## src/rtl/worley_point_scheduler.sv

```systemverilog
// Per-frame feature-point sequencer for Worley noise: steps each point once per frame through a
// shared adder/bounce unit, then commits a stable snapshot for the distance datapath.
module worley_point_scheduler #(
   parameter int unsigned NPTS = 4,
   parameter int unsigned XW   = 10,
   parameter int unsigned YW   = 10,
   parameter int unsigned VW   = 4,
   parameter int unsigned XMAX = 639,
   parameter int unsigned YMAX = 479,
   localparam int unsigned IW  = $clog2(NPTS)
) (
   input  logic                 clk,
   input  logic                 rst_n,
   input  logic                 frame_start,
   input  logic                 cfg_we,
   input  logic [IW-1:0]        cfg_idx,
   input  logic [XW-1:0]        cfg_x,
   input  logic [YW-1:0]        cfg_y,
   input  logic [VW-1:0]        cfg_vx,
   input  logic [VW-1:0]        cfg_vy,
   output logic                 cfg_ready,
   output logic [NPTS*XW-1:0]   pts_x,
   output logic [NPTS*YW-1:0]   pts_y,
   output logic                 busy,
   output logic                 overrun,
   output logic [19:0]          frame_cnt
);

   typedef enum logic [1:0] {StIdle, StUpdate, StCommit} state_e;

   state_e        state_q, state_d;
   logic [IW-1:0] idx_q;

   logic [XW-1:0] wx_q [NPTS];
   logic [YW-1:0] wy_q [NPTS];
   logic [VW-1:0] vx_q [NPTS];
   logic [VW-1:0] vy_q [NPTS];

   function automatic logic [XW-1:0] rst_x(input int unsigned k);
      return XW'((XMAX / NPTS) * k + XMAX / (2 * NPTS));
   endfunction

   function automatic logic [VW-1:0] rst_vy(input int unsigned k);
      return (k % 2 == 1) ? {VW{1'b1}} : VW'(1);
   endfunction

   localparam logic [YW-1:0] RstY = YW'(YMAX / 2);

   // Shared step unit: position widened by one bit so under/overflow show as sign or > max.
   logic signed [XW:0] nx;
   logic signed [YW:0] ny;
   logic               x_ok, y_ok;
   logic [XW-1:0]      cfg_x_clamped;
   logic [YW-1:0]      cfg_y_clamped;

   always_comb begin
      nx   = $signed({1'b0, wx_q[idx_q]}) +
             $signed({{(XW + 1 - VW){vx_q[idx_q][VW-1]}}, vx_q[idx_q]});
      ny   = $signed({1'b0, wy_q[idx_q]}) +
             $signed({{(YW + 1 - VW){vy_q[idx_q][VW-1]}}, vy_q[idx_q]});
      x_ok = !nx[XW] && (nx[XW-1:0] <= XW'(XMAX));
      y_ok = !ny[YW] && (ny[YW-1:0] <= YW'(YMAX));
      cfg_x_clamped = (cfg_x > XW'(XMAX)) ? XW'(XMAX) : cfg_x;
      cfg_y_clamped = (cfg_y > YW'(YMAX)) ? YW'(YMAX) : cfg_y;
   end

   always_comb begin
      state_d = state_q;
      unique case (state_q)
         StIdle:   if (frame_start) state_d = StUpdate;
         StUpdate: if (idx_q == IW'(NPTS - 1)) state_d = StCommit;
         StCommit: state_d = StIdle;
         default:  state_d = StIdle;
      endcase
   end

   assign cfg_ready = (state_q == StIdle);
   assign busy      = (state_q != StIdle);

   always_ff @(posedge clk or negedge rst_n) begin
      if (!rst_n) begin
         state_q <= StIdle;
         idx_q   <= '0;
         overrun <= 1'b0;
      end else begin
         state_q <= state_d;
         idx_q   <= (state_q == StUpdate) ? idx_q + 1'b1 : '0;
         if (frame_start && state_q != StIdle) overrun <= 1'b1;
      end
   end

   // Working set: config writes only in idle, stepping only in update, so they never collide.
   always_ff @(posedge clk or negedge rst_n) begin
      if (!rst_n) begin
         for (int k = 0; k < NPTS; k++) begin
            wx_q[k] <= rst_x(k);
            wy_q[k] <= RstY;
            vx_q[k] <= VW'(1);
            vy_q[k] <= rst_vy(k);
         end
      end else if (state_q == StIdle && cfg_we) begin
         wx_q[cfg_idx] <= cfg_x_clamped;
         wy_q[cfg_idx] <= cfg_y_clamped;
         vx_q[cfg_idx] <= cfg_vx;
         vy_q[cfg_idx] <= cfg_vy;
      end else if (state_q == StUpdate) begin
         if (x_ok) wx_q[idx_q] <= nx[XW-1:0];
         else      vx_q[idx_q] <= -vx_q[idx_q];
         if (y_ok) wy_q[idx_q] <= ny[YW-1:0];
         else      vy_q[idx_q] <= -vy_q[idx_q];
      end
   end

   always_ff @(posedge clk or negedge rst_n) begin
      if (!rst_n) begin
         for (int k = 0; k < NPTS; k++) begin
            pts_x[k*XW +: XW] <= rst_x(k);
            pts_y[k*YW +: YW] <= RstY;
         end
         frame_cnt <= '0;
      end else if (state_q == StCommit) begin
         for (int k = 0; k < NPTS; k++) begin
            pts_x[k*XW +: XW] <= wx_q[k];
            pts_y[k*YW +: YW] <= wy_q[k];
         end
         frame_cnt <= frame_cnt + 20'd1;
      end
   end

endmodule
```

## config.mk

```make
export PLATFORM = ihp-sg13g2
export DESIGN_NAME = worley_point_scheduler
export DESIGN_NICKNAME = d
export VERILOG_FILES = /design/src/rtl/worley_point_scheduler.sv
export SDC_FILE = /design/constraint.sdc
export NUM_CORES = 1
export LEC_CHECK = 0
export BUFFER_PORTS_ARGS = -buffer_cell sg13g2_buf_4
export CORE_UTILIZATION = 45
export CTS_CLUSTER_SIZE = 5
export DETAILED_ROUTE_END_ITERATION = 8
export PLACE_DENSITY = 0.75
export SETUP_SLACK_MARGIN = 0.5
export SLEW_MARGIN = 10
export SYNTH_ARGS = -nofsm -noshare
export SYNTH_HDL_FRONTEND = slang
export SYNTH_SLANG_ARGS = --single-unit
```

## constraint.sdc

```tcl
create_clock -name clk -period 2.5 [get_ports clk]
set_clock_uncertainty 0.15 [all_clocks]
set_input_delay 0.125 -clock clk [delete_from_list [all_inputs] [get_ports clk]]
set_output_delay 0.125 -clock clk [all_outputs]
set_load 0.02 [all_outputs]
```

## Word level (Yosys, flattened, before mapping)

Index checks and enable logic that the tools add are counted.
W data, S select, Z words.

| storage, ports and cells | value |
|---|---|
| output and inout bits | 103 |
| flip-flop bits (word level) | 217 |
| logic and storage cells | 109 |
| input bits | 34 |

| operators by class | value |
|---|---|
| order comparisons | 8 |
| reduce and logical (&&, ||, !) cells | 18 |
| mux-type cells | 46 |
| add/subtract/negate cells | 6 |
| bitwise gates (word level) | 2 |
| eq/ne operators | 7 |

Operators with widths:

| cell | number |
|---|---|
| $mux W40 | 6 |
| $bwmux W40 | 4 |
| $mux W16 | 6 |
| $mux W10 | 8 |
| $bwmux W16 | 4 |
| $bmux W10 S2 | 2 |
| $demux W10 S2 | 2 |
| $mux W4 | 6 |
| $add A11 B4 Y11 | 2 |
| $add A20 B1 Y20 const B | 1 |
| $bmux W4 S2 | 2 |
| $demux W4 S2 | 2 |
| $gt A10 B10 Y1 const B | 1 |
| $gt A10 B9 Y1 const B | 1 |
| $le A10 B10 Y1 const B | 1 |
| $le A10 B9 Y1 const B | 1 |
| $reduce_and A2 Y1 | 5 |
| $neg A4 Y4 | 2 |
| $reduce_bool A2 Y1 | 4 |
| $ge A3 B3 Y1 const B | 2 |
| $logic_and A1 B1 Y1 | 6 |
| $lt A3 B1 Y1 const B | 2 |
| $mux W2 | 3 |
| $not A2 Y3 | 2 |
| other kinds (8) | 12 |

## Logic depth before layout (Yosys ltp)

Gate-level depths: netlist (run 1).

| logic depth | value |
|---|---|
| word-level depth | 10 |
| depth in mapped cells | 16 |
| mapped depth without buffers | 10 |

## Worst setup path before layout (run 1)

OpenSTA, ideal clock, no wires.

| timing | value |
|---|---|
| path type | reg-to-reg |
| start point | reg idx_q[1] |
| end point | reg vy_q[10] (netlist name) |
| stages on the path, launching flop included | 15 |
| setup slack | 0.362 ns |
| period minus slack after synthesis | 2.138 ns |
| arrival time | 1.863 ns |
| buffers on the path | 6 |
| path through | dfrbpq_1 buf_8 buf_8 mux4_1 or2_1 buf_1 a221oi_1 xnor2_1 a221oi_1 buf_4 a21o_1 buf_2 buf_4 nor2_1 a21oi_1 |

| on the way | value |
|---|---|
| word-level cells in the longest chain between the ends | 9 |

RTL lines:

| what | line | source |
|---|---|---|
| from (decl) | 32 | `logic [IW-1:0] idx_q;` |
| from (signal assigned) | 87 | `idx_q <= (state_q == StUpdate) ? idx_q + 1'b1 : '0;` |
| $not A2 Y3 (not written as such) (*) | 59, 60, 110 |  |
| $bmux W10 S2 (tied with other cells) | 59 | `ny = $signed({1'b0, wy_q[idx_q]}) +` |
| $mux W10 (not written as such) (tied with other cells) (2 in series) | 59 |  |
| $add A11 B4 Y11 (tied with other cells) | 59 |  |
| $le A10 B9 Y1 (tied with other cells) | 62 | `y_ok = !ny[YW] && (ny[YW-1:0] <= YW'(YMAX));` |
| $logic_and A1 B1 Y1 or $mux W16 (tied branches) | 62, 109 |  |
| $ne A2 B1 Y1 (no source line) or $mux W16 (tied branches) | -- |  |
| $reduce_and A2 Y1 (no source line) or $mux W16 (tied branches) | -- |  |
| to (signal, indexed assignment) | 99 | `vy_q[k] <= rst_vy(k);` |
| to (signal, indexed assignment) | 105 | `vy_q[cfg_idx] <= cfg_vy;` |
| to (signal, indexed assignment) | 110 | `else vy_q[idx_q] <= -vy_q[idx_q];` |
| to (decl) | 37 | `logic [VW-1:0] vy_q [NPTS];` |

Every way passes the cells marked *; elsewhere a longest branch is shown, timed or not. The select of a mux whose other input is x is not followed.
A chain may end at the register's enable or synchronous reset.

## Worst setup path in the final report (run 1)

| timing | value |
|---|---|
| start point | reg idx_q[1] |
| end point | reg wy_q[18] (netlist name) |

| on the way | value |
|---|---|
| word-level cells in the longest chain between the ends | 9 |

RTL lines:

| what | line | source |
|---|---|---|
| $not A2 Y3 (not written as such) (*) | 59, 60, 109 |  |
| $bmux W10 S2 (tied with other cells) | 59 |  |
| $mux W10 (not written as such) (tied with other cells) (2 in series) | 59 |  |
| $add A11 B4 Y11 or $demux W10 S2 (tied branches) | 59, 109 |  |
| $le A10 B9 Y1 (tied with other cells) | 62 |  |
| $logic_and A1 B1 Y1 or $mux W40 (tied branches) | 62, 109 |  |
| $reduce_bool A2 Y1 (no source line) or $mux W40 (tied branches) | -- |  |
| $reduce_and A2 Y1 (no source line) or $mux W40 (tied branches) | -- |  |
| to (signal, indexed assignment) | 97 | `wy_q[k] <= RstY;` |
| to (signal, indexed assignment) | 103 | `wy_q[cfg_idx] <= cfg_y_clamped;` |
| to (signal, indexed assignment) | 109 | `if (y_ok) wy_q[idx_q] <= ny[YW-1:0];` |
| to (decl) | 35 | `logic [YW-1:0] wy_q [NPTS];` |

Marks and branches as above.

==> results of run 1 <==
registers in the layout, indices dropped and copies added, names as in the netlist:
signal,count
overrun,1
pts_x,40
frame_cnt,20
state_q,2
wx_q,40
vy_q,16
vx_q,16
idx_q,2
pts_y,40
wy_q,40
cells by family (layout without fill, tap and decap cells):
family          count (synthesis)  in the layout
compound gates                331            331
xor+xnor                       46             46
buf+inv                       259            669
flops                         217            217
mux                            64             64
simple gates                  395            395
critical path: cells and delay by family, from the launching register on:
kind,cells,cell delay (ns)
buffers and inverters,7,0.66
AO/OA/AOI/OAI,5,0.58
multiplexers,1,0.26
AND/OR/NAND/NOR,2,0.22
flip-flops,1,0.21
XOR/XNOR,1,0.18
placed cells by master, fill, tap and decap left out, types with 24 or more instances in the layout:
master and instances:
xnor2_1 35, buf_4 145, buf_16 51, mux2_1 32, nand3_1 30, nand2_1 150, buf_1 212, nand2b_1 24
dlygate4sd3_1 25, o21ai_1 177, buf_2 53, a21oi_2 25, inv_1 146, nor2_1 44, nand4_1 29, dfrbpq_1 213
a22oi_1 70, mux4_1 32, buf_8 35
worst min path at each step:
stage / end / cells past startpoint / from
3_5_place_dp: pts_x[30] / 2 / pts_x[30]
2_1_floorplan: frame_cnt[0] / 0 / rst_n
3_3_place_gp: frame_cnt[19] / 1 / frame_cnt[19]
5_1_grt: vx_q[11] / 6 / cfg_idx[1]
4_1_cts: vx_q[11] / 6 / cfg_idx[1]
6_report: vx_q[11] / 6 / cfg_idx[1]
stage by stage:
stage,setup slack (ns),util
after detailed placement,0.0516,0.511
after floorplan,0.416,-
final,0.0969,0.607
after global placement,0.120,0.511
after CTS,0.285,0.595
after global routing,0.0172,0.607
layer usage:
metal / vias to the layer above / GRT usage / share of wire
Metal1: 5551 / - / -
Metal2: 5324 / 0.257 / 0.46
Metal3: 732 / 0.166 / 0.44
Metal4: 29 / 0.00584 / 0.096
Metal5: - / 0.000106 / 0.0047
power breakdown:
part / switching (mW) / total, mW / internal (mW)
clock network: 1.23 / 4.29 / 3.06
logic: 5.04 / 9.14 / 4.09
registers: 0.541 / 7.09 / 6.55
final cells by class:
class | count | area, sq um
fill | 2273 | 18600
sequential | 217 | 10600
multi-input combinational | 836 | 9610
timing repair buffer | 463 | 5260
clock buffer | 58 | 2410
inverter | 148 | 816
what timing repair did:
action | 4_1_cts | 5_1_grt
hold buffers | 25 | 0
setup buffers | 82 | 40
endpoints found under the hold margin | 75 | 0
gates cloned | 0 | 0
pin swaps | 58 | 87
setup endpoints to repair | 116 | 116
gates resized for setup | 100 | 42
==> qor.yml, run 1 <==
grt_pass1_wl_mm: 80.5
drv_slew: 0
clkSlewWorstSetupHoldPaths_ns: 0.02
grt_pass1_vias: 11100
n_antenna_cell: 0
path_common_cell: "buf_1"
synth-simple-area-share: 0.158
relSlewSlack: 0.796
outcome: "completed"
metal4_length_mm: 5.25
worst_r2r_path_depth: 16
worstSetupPathType: "reg2reg"
die-height_um: 255
syn_to_final_growth_pct: 31.7
cts_root_buffer: "buf_8"
layout-drive-gt1-share: 0.216
crit_path_start_kind: "flip-flop"
synth_xor_area_frac: 0.0306
ant_nets: 0
synth_area_sq_um: 21800
layout.cells.non_filler: 1722
synth_compound_gate_area_share: 0.155
ir_drop_v: 0.0234
synth-seq-cells: 217
max_cap_violations: 0
io_buffers: 136
placementRows: 57
r2r_start: "idx_q[1]"
power.total_mw: 20.5
r2r_end: "wy_q[18]"
min_period_ns: 2.40
wl_metal2_mm: 25.1
tightestPinTransition_ns: 0.511
cts_sinks: 217
gp_congestion: 0.516
holdCritPathClass: "in2reg"
cp_max_fo: 5
routedWlPerCell_um: 31.6
r2r_slack_ns: 0.1
crit_path_top_delay_cell: "mux4_1"
rsz0062_at_grt: "yes"
cellPowerDensity_nw_per_um2: 714
antenna_found_initial: 0
path_cells: "buf_8 -> buf_16 -> mux4_1 -> buf_2 -> nand2b_1 -> a21o_1 -> a221oi_1 -> buf_1 -> buf_1 -> buf_1 -> buf_1 -> and2_2 -> a22oi_1 -> xnor2_1 -> a22oi_1 -> o21ai_1"
htree_num_levels: 3
cp_slowest_stage_delay_ns: 0.26
dp_hpwl_mm: 40.0
avgSynthCellArea_sq_um: 16.6
synth_cells: 1312
wirelength_mm: 54.4
insertion_delay_ns: 0.33
required_ns: 2.52
io_pins: 137
first_iter_violations: 938
final-setup-viol-count: 0
synth_common_cells: "217 x dfrbpq_1, 177 x o21ai_1, 156 x nand2_1"
dr.pass1.iters: 5
gr-total-overflow: 0
power.leakage_nw: 1420
dieArea_sq_um: 65100
yosysTopAreaCellShare: 0.487
viasPerCell: 6.76
start_util: 0.461
ys_seq_area_frac: 0.487
cts_tree: "done"
grt_max_degree: 9
placed_area_sq_um: 24200
wl_metal3_mm: 23.8
yosys_warnings: 1
ys_types: 37
grt_use_total: 0.105
max_freq_mhz: 416
num-nets-final: 1753
drv_fanout: 0
worst_ep_arrival_time_ns: 2.43
vias: 11600
coreArea_sq_um: 47400
crit_start: "idx_q[1]"
die_x_um: 255
hold_slack_ns: 0.0185
syn-num-nets: 1346
crit_path_end_kind: "flip-flop"
finalCritPeriodShare: 0.961
synth_comb_area_leader: "simple AND/OR/NAND/NOR gates"
dp_cells: 1517
drc: 0
yosysMostFrequentCell: "dfrbpq_1"
synth_area_leaders: "dfrbpq_1 49%, o21ai_1 7.4%, mux4_1 5.6%"
cts_inserted_buffers: 53
num_tap_cells: 0
synthMuxAreaShare: 0.0825
finalSetupTns_ns: 0
final_area_sq_um: 28700
dominantRegCellSynth: "dfrbpq_1"
clock_path_buffers: 3
yosysTopAreaCell: "dfrbpq_1"
hold_viol: 0
crit_path_end: "wy_q[18]"
(Power assumes the default switching activity.)
==> inputs of run 2 (changes only) <==
--- a/config.mk
+++ b/config.mk
@@ -6,6 +6,7 @@
 export NUM_CORES = 1
 export LEC_CHECK = 0
 export BUFFER_PORTS_ARGS = -buffer_cell sg13g2_buf_4
+export CORE_ASPECT_RATIO = 1.25
 export CORE_UTILIZATION = 45
 export CTS_CLUSTER_SIZE = 5
 export DETAILED_ROUTE_END_ITERATION = 8
==> run 2 against run 1 <==
Clock power barely moved; global-route usage is 0.30 points higher; maximum frequency is 1.2% higher; critical endpoint is now vy_q[6]; via count increased by 0.48%; cell area is 0.39% higher; worst hold slack improved by 0.012 ns; setup slack better by 0.028 ns; cell count grew 0.99%; first-iteration DRC count down 6.0%; non-clock buffer count grew 17; wire length grew 1.5%; sequential power barely moved.
==> qor.yml, run 2 (synthesis results as in run 1) <==
crit_path_start_kind: "flip-flop"
ant_nets: 0  # unchanged
worst_ep_arrival_time_ns: 2.42  # about the same
power.leakage_nw: 1430  # +0.33%
tightestPinTransition_ns: 0.493  # -0.0178 ns
routedWlPerCell_um: 31.7  # +0.47%
min_delay_path_depth: 4  # -2
finalCritPeriodShare: 0.950  # -0.0111
worstSetupPathType: "reg2reg"
dp_hpwl_mm: 40.6  # +1.5%
drv_slew: 0  # unchanged
min_period_ns: 2.38  # -0.0278 ns
cellPowerDensity_nw_per_um2: 720  # +0.78%
worst_r2r_path_depth: 16  # unchanged
grt_max_degree: 9  # unchanged
clkSlewWorstSetupHoldPaths_ns: 0.02  # about the same
gp_congestion: 0.523  # +1.5%
layout-drive-gt1-share: 0.208  # -0.00844
fillCellCount: 2277  # +0.18%
outcome: "completed"
htree_num_levels: 3  # unchanged
grt_use_total: 0.108  # +0.00302
wl_metal2_mm: 27.1  # +7.8%
n_antenna_cell: 0  # unchanged
wirelength_mm: 55.2  # +1.5%
crit_path_top_delay_cell: "dfrbpq_2"
hold_viol: 0  # unchanged
coreArea_sq_um: 47500  # +0.27%
rsz0062_at_grt: "yes"
layout_commonest_cell: "buf_1"
r2r_slack_ns: 0.12  # +0.03 ns
cts_inserted_buffers: 53  # unchanged
path_cells: "buf_2 -> buf_8 -> mux4_1 -> buf_1 -> o21ai_1 -> o21ai_1 -> buf_1 -> a221oi_1 -> xnor2_1 -> a221oi_1 -> buf_2 -> a21o_2 -> buf_8 -> buf_8 -> o21ai_1 -> o21ai_1"
clock_path_buffers: 3  # unchanged
insertion_delay_ns: 0.32  # about the same
r2r_end: "vy_q[6]"
r2r_start: "idx_q[1]"
cts_sinks: 217  # unchanged
vias: 11700  # +0.48%
power.total_mw: 20.8  # +1.2%
crit_path_end_kind: "flip-flop"
holdCritPathClass: "in2reg"
ir_drop_v: 0.0340  # +45%
metal4_length_mm: 4.82  # -8.2%
cp_slowest_stage_delay_ns: 0.22  # -0.04 ns
hp-start: "cfg_x[8]"
antenna_found_initial: 0  # unchanged
wl_metal3_mm: 23.3  # -2.1%
io_pins: 137  # unchanged
relSlewSlack: 0.803  # +0.00710
required_ns: 2.55  # +0.03 ns
max_cap_violations: 0  # unchanged
drv_fanout: 0  # unchanged
max_freq_mhz: 421  # +1.2%
grt_pass1_vias: 11100  # -0.17%
cts_tree: "done"
start_util: 0.460  # -0.00123
final_cell_mix: "227 x buf_1, 214 x dfrbpq_1, 177 x o21ai_1"
placementRows: 64  # +12%
grt_pass1_wl_mm: 82.4  # +2.4%
io_buffers: 136  # unchanged
first_iter_violations: 882  # -6.0%
num-nets-final: 1770  # +0.97%
drc: 0  # unchanged
syn_to_final_growth_pct: 32.2
cp_max_fo: 7  # +2
path_common_cell: "o21ai_1"
gr-total-overflow: 0  # unchanged
viasPerCell: 6.72  # -0.50%
dr.pass1.iters: 6  # +1
finalSetupTns_ns: 0  # unchanged
num_tap_cells: 0  # unchanged
dieArea_sq_um: 65200  # +0.15%
cts_root_buffer: "buf_8"
holdPathEnd: "wx_q[28]"
final-setup-viol-count: 0  # unchanged
die_x_um: 232  # -9.1%
die-height_um: 281  # +10%
==> run 2: cell types whose count changed in the layout (fill, tap and decap cells not counted), sizes merged <==
cell,delta
buf,+21
dlygate4sd3,-4
==> run 2: critical path, delay by kind of cell, from the launching register on <==
family / cells / cell delay, ns
AOI/OAI and AO/OA: 7 / 0.86
xor gates and xnor gates: 1 / 0.14
DFF: 1 / 0.22
buffers and inverters: 7 / 0.68
muxes: 1 / 0.18
==> run 2: where the power goes <==
group	internal, mW	switching [mW]
registers	6.54	0.552
logic	4.30	5.05
clock network	3.06	1.25
==> run 2: timing repair <==
| action | 4_1_cts | 5_1_grt |
|---|---|---|
| hold endpoints to repair | 70 | 0 |
| gates resized for setup | 97 | 26 |
| setup endpoints to repair | 117 | 117 |
| hold buffers | 21 | 0 |
| setup buffers | 76 | 31 |
| pin swaps | 58 | 27 |
==> run 2: cell type report <==
type,instances,area (sq um),share of cell area
Timing Repair Buffer,480,5470,0.190
Sequential cell,217,10600,0.369
Multi-Input combinational cell,836,9510,0.330
Clock buffer,58,2410,0.0837
Inverter,148,816,0.0283
==> run 2: metal layers <==
| metal | part of all wire | track usage | up-vias |
|---|---|---|---|
| Metal1 | - | - | 5595 |
| Metal2 | 0.49 | 0.274 | 5441 |
| Metal3 | 0.42 | 0.162 | 650 |
| Metal4 | 0.087 | 0.00820 | 6 |
| Metal5 | 0.00045 | 0 | - |
==> run 2: worst max-delay path by stage <==
stage               depth (start not counted)      from        to  slack [ns]
finish                                     16  idx_q[1]   vy_q[6]        0.12
global route                               16  idx_q[1]   vy_q[6]        0.05
CTS                                        12  idx_q[1]  wx_q[13]        0.30
detailed placement                         12  idx_q[1]  vy_q[14]       0.007
global placement                           12  idx_q[1]  vy_q[14]         0.1
floorplan                                  15  idx_q[0]  vy_q[10]        0.42
==> run 2: stage by stage <==
step	setup slack [ns]	hold WS (ns)	cells	util	area [sq um]
4_1_cts	0.295	0.00209	1708	0.600	28500
3_3_place_gp	0.0964	0.122	1553	0.517	24600
6_report	0.125	0.0304	1739	0.607	28800
2_1_floorplan	0.416	0.0720	1312	-	22100
5_1_grt	0.0546	0.0131	1739	0.607	28800
3_5_place_dp	0.00685	0.125	1553	0.517	24600
==> inputs of run 3 (changes only) <==
--- a/config.mk
+++ b/config.mk
@@ -10,7 +10,7 @@
 export CORE_UTILIZATION = 45
 export CTS_CLUSTER_SIZE = 5
 export DETAILED_ROUTE_END_ITERATION = 8
-export PLACE_DENSITY = 0.75
+export PLACE_DENSITY = 0.78
 export SETUP_SLACK_MARGIN = 0.5
 export SLEW_MARGIN = 10
 export SYNTH_ARGS = -nofsm -noshare
==> constraint.sdc (replaced) <==
create_clock -name clk -period 2.1 [get_ports clk]
set_clock_uncertainty 0.15 [all_clocks]
set_input_delay 0.105 -clock clk [delete_from_list [all_inputs] [get_ports clk]]
set_output_delay 0.105 -clock clk [all_outputs]
set_load 0.02 [all_outputs]
==> run 3 against run 2 <==
Cell area up 2.6%; utilization up 1.6 points; maximum frequency down 2.3%; critical path type unchanged; critical path depth down 3; clock power up 19%; setup slack worse by 0.46 ns; critical endpoint is now wy_q[5]; the flow now finishes with violations (negative setup slack); register-to-register slack worse by 0.46 ns; global-route usage up 0.35 points; die area unchanged; combinational power up 27%; total power up 23%; count of clock-buffer cells in the layout unchanged.
==> qor.yml, run 3 (synthesis results as in run 1) <==
die-height_um: 281  # unchanged
io_pins: 137  # unchanged
placementRows: 64  # unchanged
power.leakage_nw: 1400  # -1.8%
drv_slew: 0  # unchanged
placed_area_sq_um: 25400  # +3.6%
htree_num_levels: 3  # unchanged
layout-drive-gt1-share: 0.210  # +0.00244
r2r_start: "idx_q[0]"
wl_metal2_mm: 28.7  # +6.2%
ir_drop_v: 0.0254  # -25%
grt_pass1_wl_mm: 84.7  # +2.8%
crit_start: "idx_q[0]"
final_area_sq_um: 29600  # +2.6%
antenna_found_initial: 0  # unchanged
dp_hpwl_mm: 41.7  # +2.7%
cellPowerDensity_nw_per_um2: 860  # +20%
insertion_delay_ns: 0.33  # about the same
num_tap_cells: 0  # unchanged
layout_commonest_cell: "buf_1"
violations: "negative setup slack"
path_cells: "buf_2 -> buf_8 -> mux4_1 -> o21ai_1 -> o21ai_1 -> a221oi_1 -> xnor2_1 -> a221oi_1 -> buf_2 -> buf_1 -> a21o_2 -> buf_8 -> a22oi_1"
final-setup-viol-count: 112  # +112
die_x_um: 232  # unchanged
dr.pass1.iters: 4  # -2
routedWlPerCell_um: 31.7  # -0.18%
crit_path_start_kind: "flip-flop"
cts_sinks: 217  # unchanged
tightestPinTransition_ns: 0.367  # -0.126 ns
start_util: 0.460  # unchanged
crit_path_top_delay_cell: "mux4_1"
drc: 0  # unchanged
cp_top_family: "compound AO/OA/AOI/OAI gates"
required_ns: 2.14  # -0.41 ns
n_antenna_cell: 0  # unchanged
max_freq_mhz: 411  # -2.3%
cp_max_fo: 8  # +1
finalCritPeriodShare: 1.16  # +0.207
worstSetupPathType: "reg2reg"
r2r_slack_ns: -0.33  # -0.46 ns
metal4_length_mm: 5.91  # +23%
r2r_end: "wy_q[5]"
highest_layer: "Metal5"
dieArea_sq_um: 65200  # unchanged
cts_root_buffer: "buf_8"
rsz0062_at_grt: "yes"
crit_path_end_kind: "flip-flop"
holdCritPathClass: "in2reg"
gp_congestion: 0.513  # -2.1%
clkSlewWorstSetupHoldPaths_ns: 0.02  # about the same
wl_metal3_mm: 22.6  # -2.8%
max_cap_violations: 0  # unchanged
hold_viol: 0  # unchanged
crit_path_end: "wy_q[5]"
min_period_ns: 2.43  # +0.0556 ns
cts_inserted_buffers: 53  # unchanged
ant_nets: 0  # unchanged
wirelength_mm: 57.5  # +4.1%
vias: 12200  # +3.9%
coreArea_sq_um: 47500  # unchanged
grt_use_total: 0.111  # +0.00349
cp_num_cells: 13  # -3
syn_to_final_growth_pct: 35.5
first_iter_violations: 1016  # +15%
worst_ep_arrival_time_ns: 2.47  # +0.05 ns
grt_max_degree: 9  # unchanged
cts_tree: "done"
clock_path_buffers: 3  # unchanged
worst_slack_ns: -0.331  # -0.456 ns
cp_slowest_stage_delay_ns: 0.28  # +0.06 ns
num-nets-final: 1845  # +4.2%
viasPerCell: 6.70  # -0.38%
drv_fanout: 0  # unchanged
gr-total-overflow: 0  # unchanged
fillCellCount: 2189  # -3.9%
worst_r2r_path_depth: 13  # -3
grt_pass1_vias: 11500  # +3.2%
cp_num_buf_inv: 5  # -2
io_buffers: 136  # unchanged
final_cell_mix: "279 x buf_1, 214 x dfrbpq_1, 177 x o21ai_1"
power.total_mw: 25.5  # +23%
outcome: "finished, violations left"
relSlewSlack: 0.854  # +0.0501
-- run 3: cell types whose count changed in the layout (fill, tap and decap cells not counted), sizes merged --
cell | before | now
dlygate4sd3 | 21 | 29
buf | 517 | 584
-- run 3: layout make-up --
type                    count  area (sq um)  area share
inverters                 148           824      0.0278
flip-flops and latches    217         10600       0.360
repair buffers            555          6170       0.209
multi-input cells         836          9540       0.322
clock buffers              58          2410      0.0816
-- run 3: how the worst min path moves through the flow --
stage | end | cells past startpoint | slack (ns) | from
final | wy_q[35] | 4 | 0.05 | cfg_y[5]
after global routing | wy_q[38] | 4 | 0.03 | cfg_y[9]
after floorplan | frame_cnt[0] | 0 | 0.05 | rst_n
after CTS | wy_q[4] | 4 | 0.007 | cfg_y[4]
after detailed placement | pts_x[0] | 2 | 0.13 | wx_q[30]
after global placement | frame_cnt[19] | 1 | 0.12 | frame_cnt[19]
-- run 3: metal layers --
| metal | vias to the layer above | GRT usage |
|---|---|---|
| Metal5 | - | 0 |
| Metal1 | 5732 | - |
| Metal4 | 23 | 0.0144 |
| Metal3 | 796 | 0.157 |
| Metal2 | 5599 | 0.290 |
-- run 3: report_power, final --
part / switching (mW) / internal [mW] / total (mW)
combinational: 6.38 / 5.54 / 11.9
sequential: 0.625 / 7.79 / 8.42
clock: 1.48 / 3.64 / 5.12
total: 8.49 / 17.0 / 25.5
-- run 3: what timing repair did --
item	in CTS	in global routing
pin swaps	65	46
setup buffers	53	28
endpoints found under the hold margin	87	1
endpoints found under the setup margin	129	134
resized for setup	37	78
hold buffers	28	1
-- run 3: stage by stage --
| stage | util | hold WS, ns | instances | TNS, ns | worst slack (ns) |
|---|---|---|---|---|---|
| after floorplan | - | 0.0520 | 1312 | 0 | 0.0160 |
| after global placement | 0.536 | 0.123 | 1646 | -16.43 | -0.241 |
| after detailed placement | 0.536 | 0.129 | 1646 | -22.35 | -0.305 |
| after CTS | 0.609 | 0.00736 | 1785 | -11.37 | -0.151 |
| after global routing | 0.623 | 0.0260 | 1814 | -35.68 | -0.415 |
| final | 0.623 | 0.0503 | 1814 | -26.35 | -0.331 |
-- run 3: worst reg2reg max path, delay by kind of cell (launching register included) --
kind                   cells  stage delay [ns]
flip-flops                 1             0.25
XOR/XNOR                   1             0.15
buffers and inverters      5             0.58
AO/OA/AOI/OAI              6             0.89
multiplexers               1             0.28
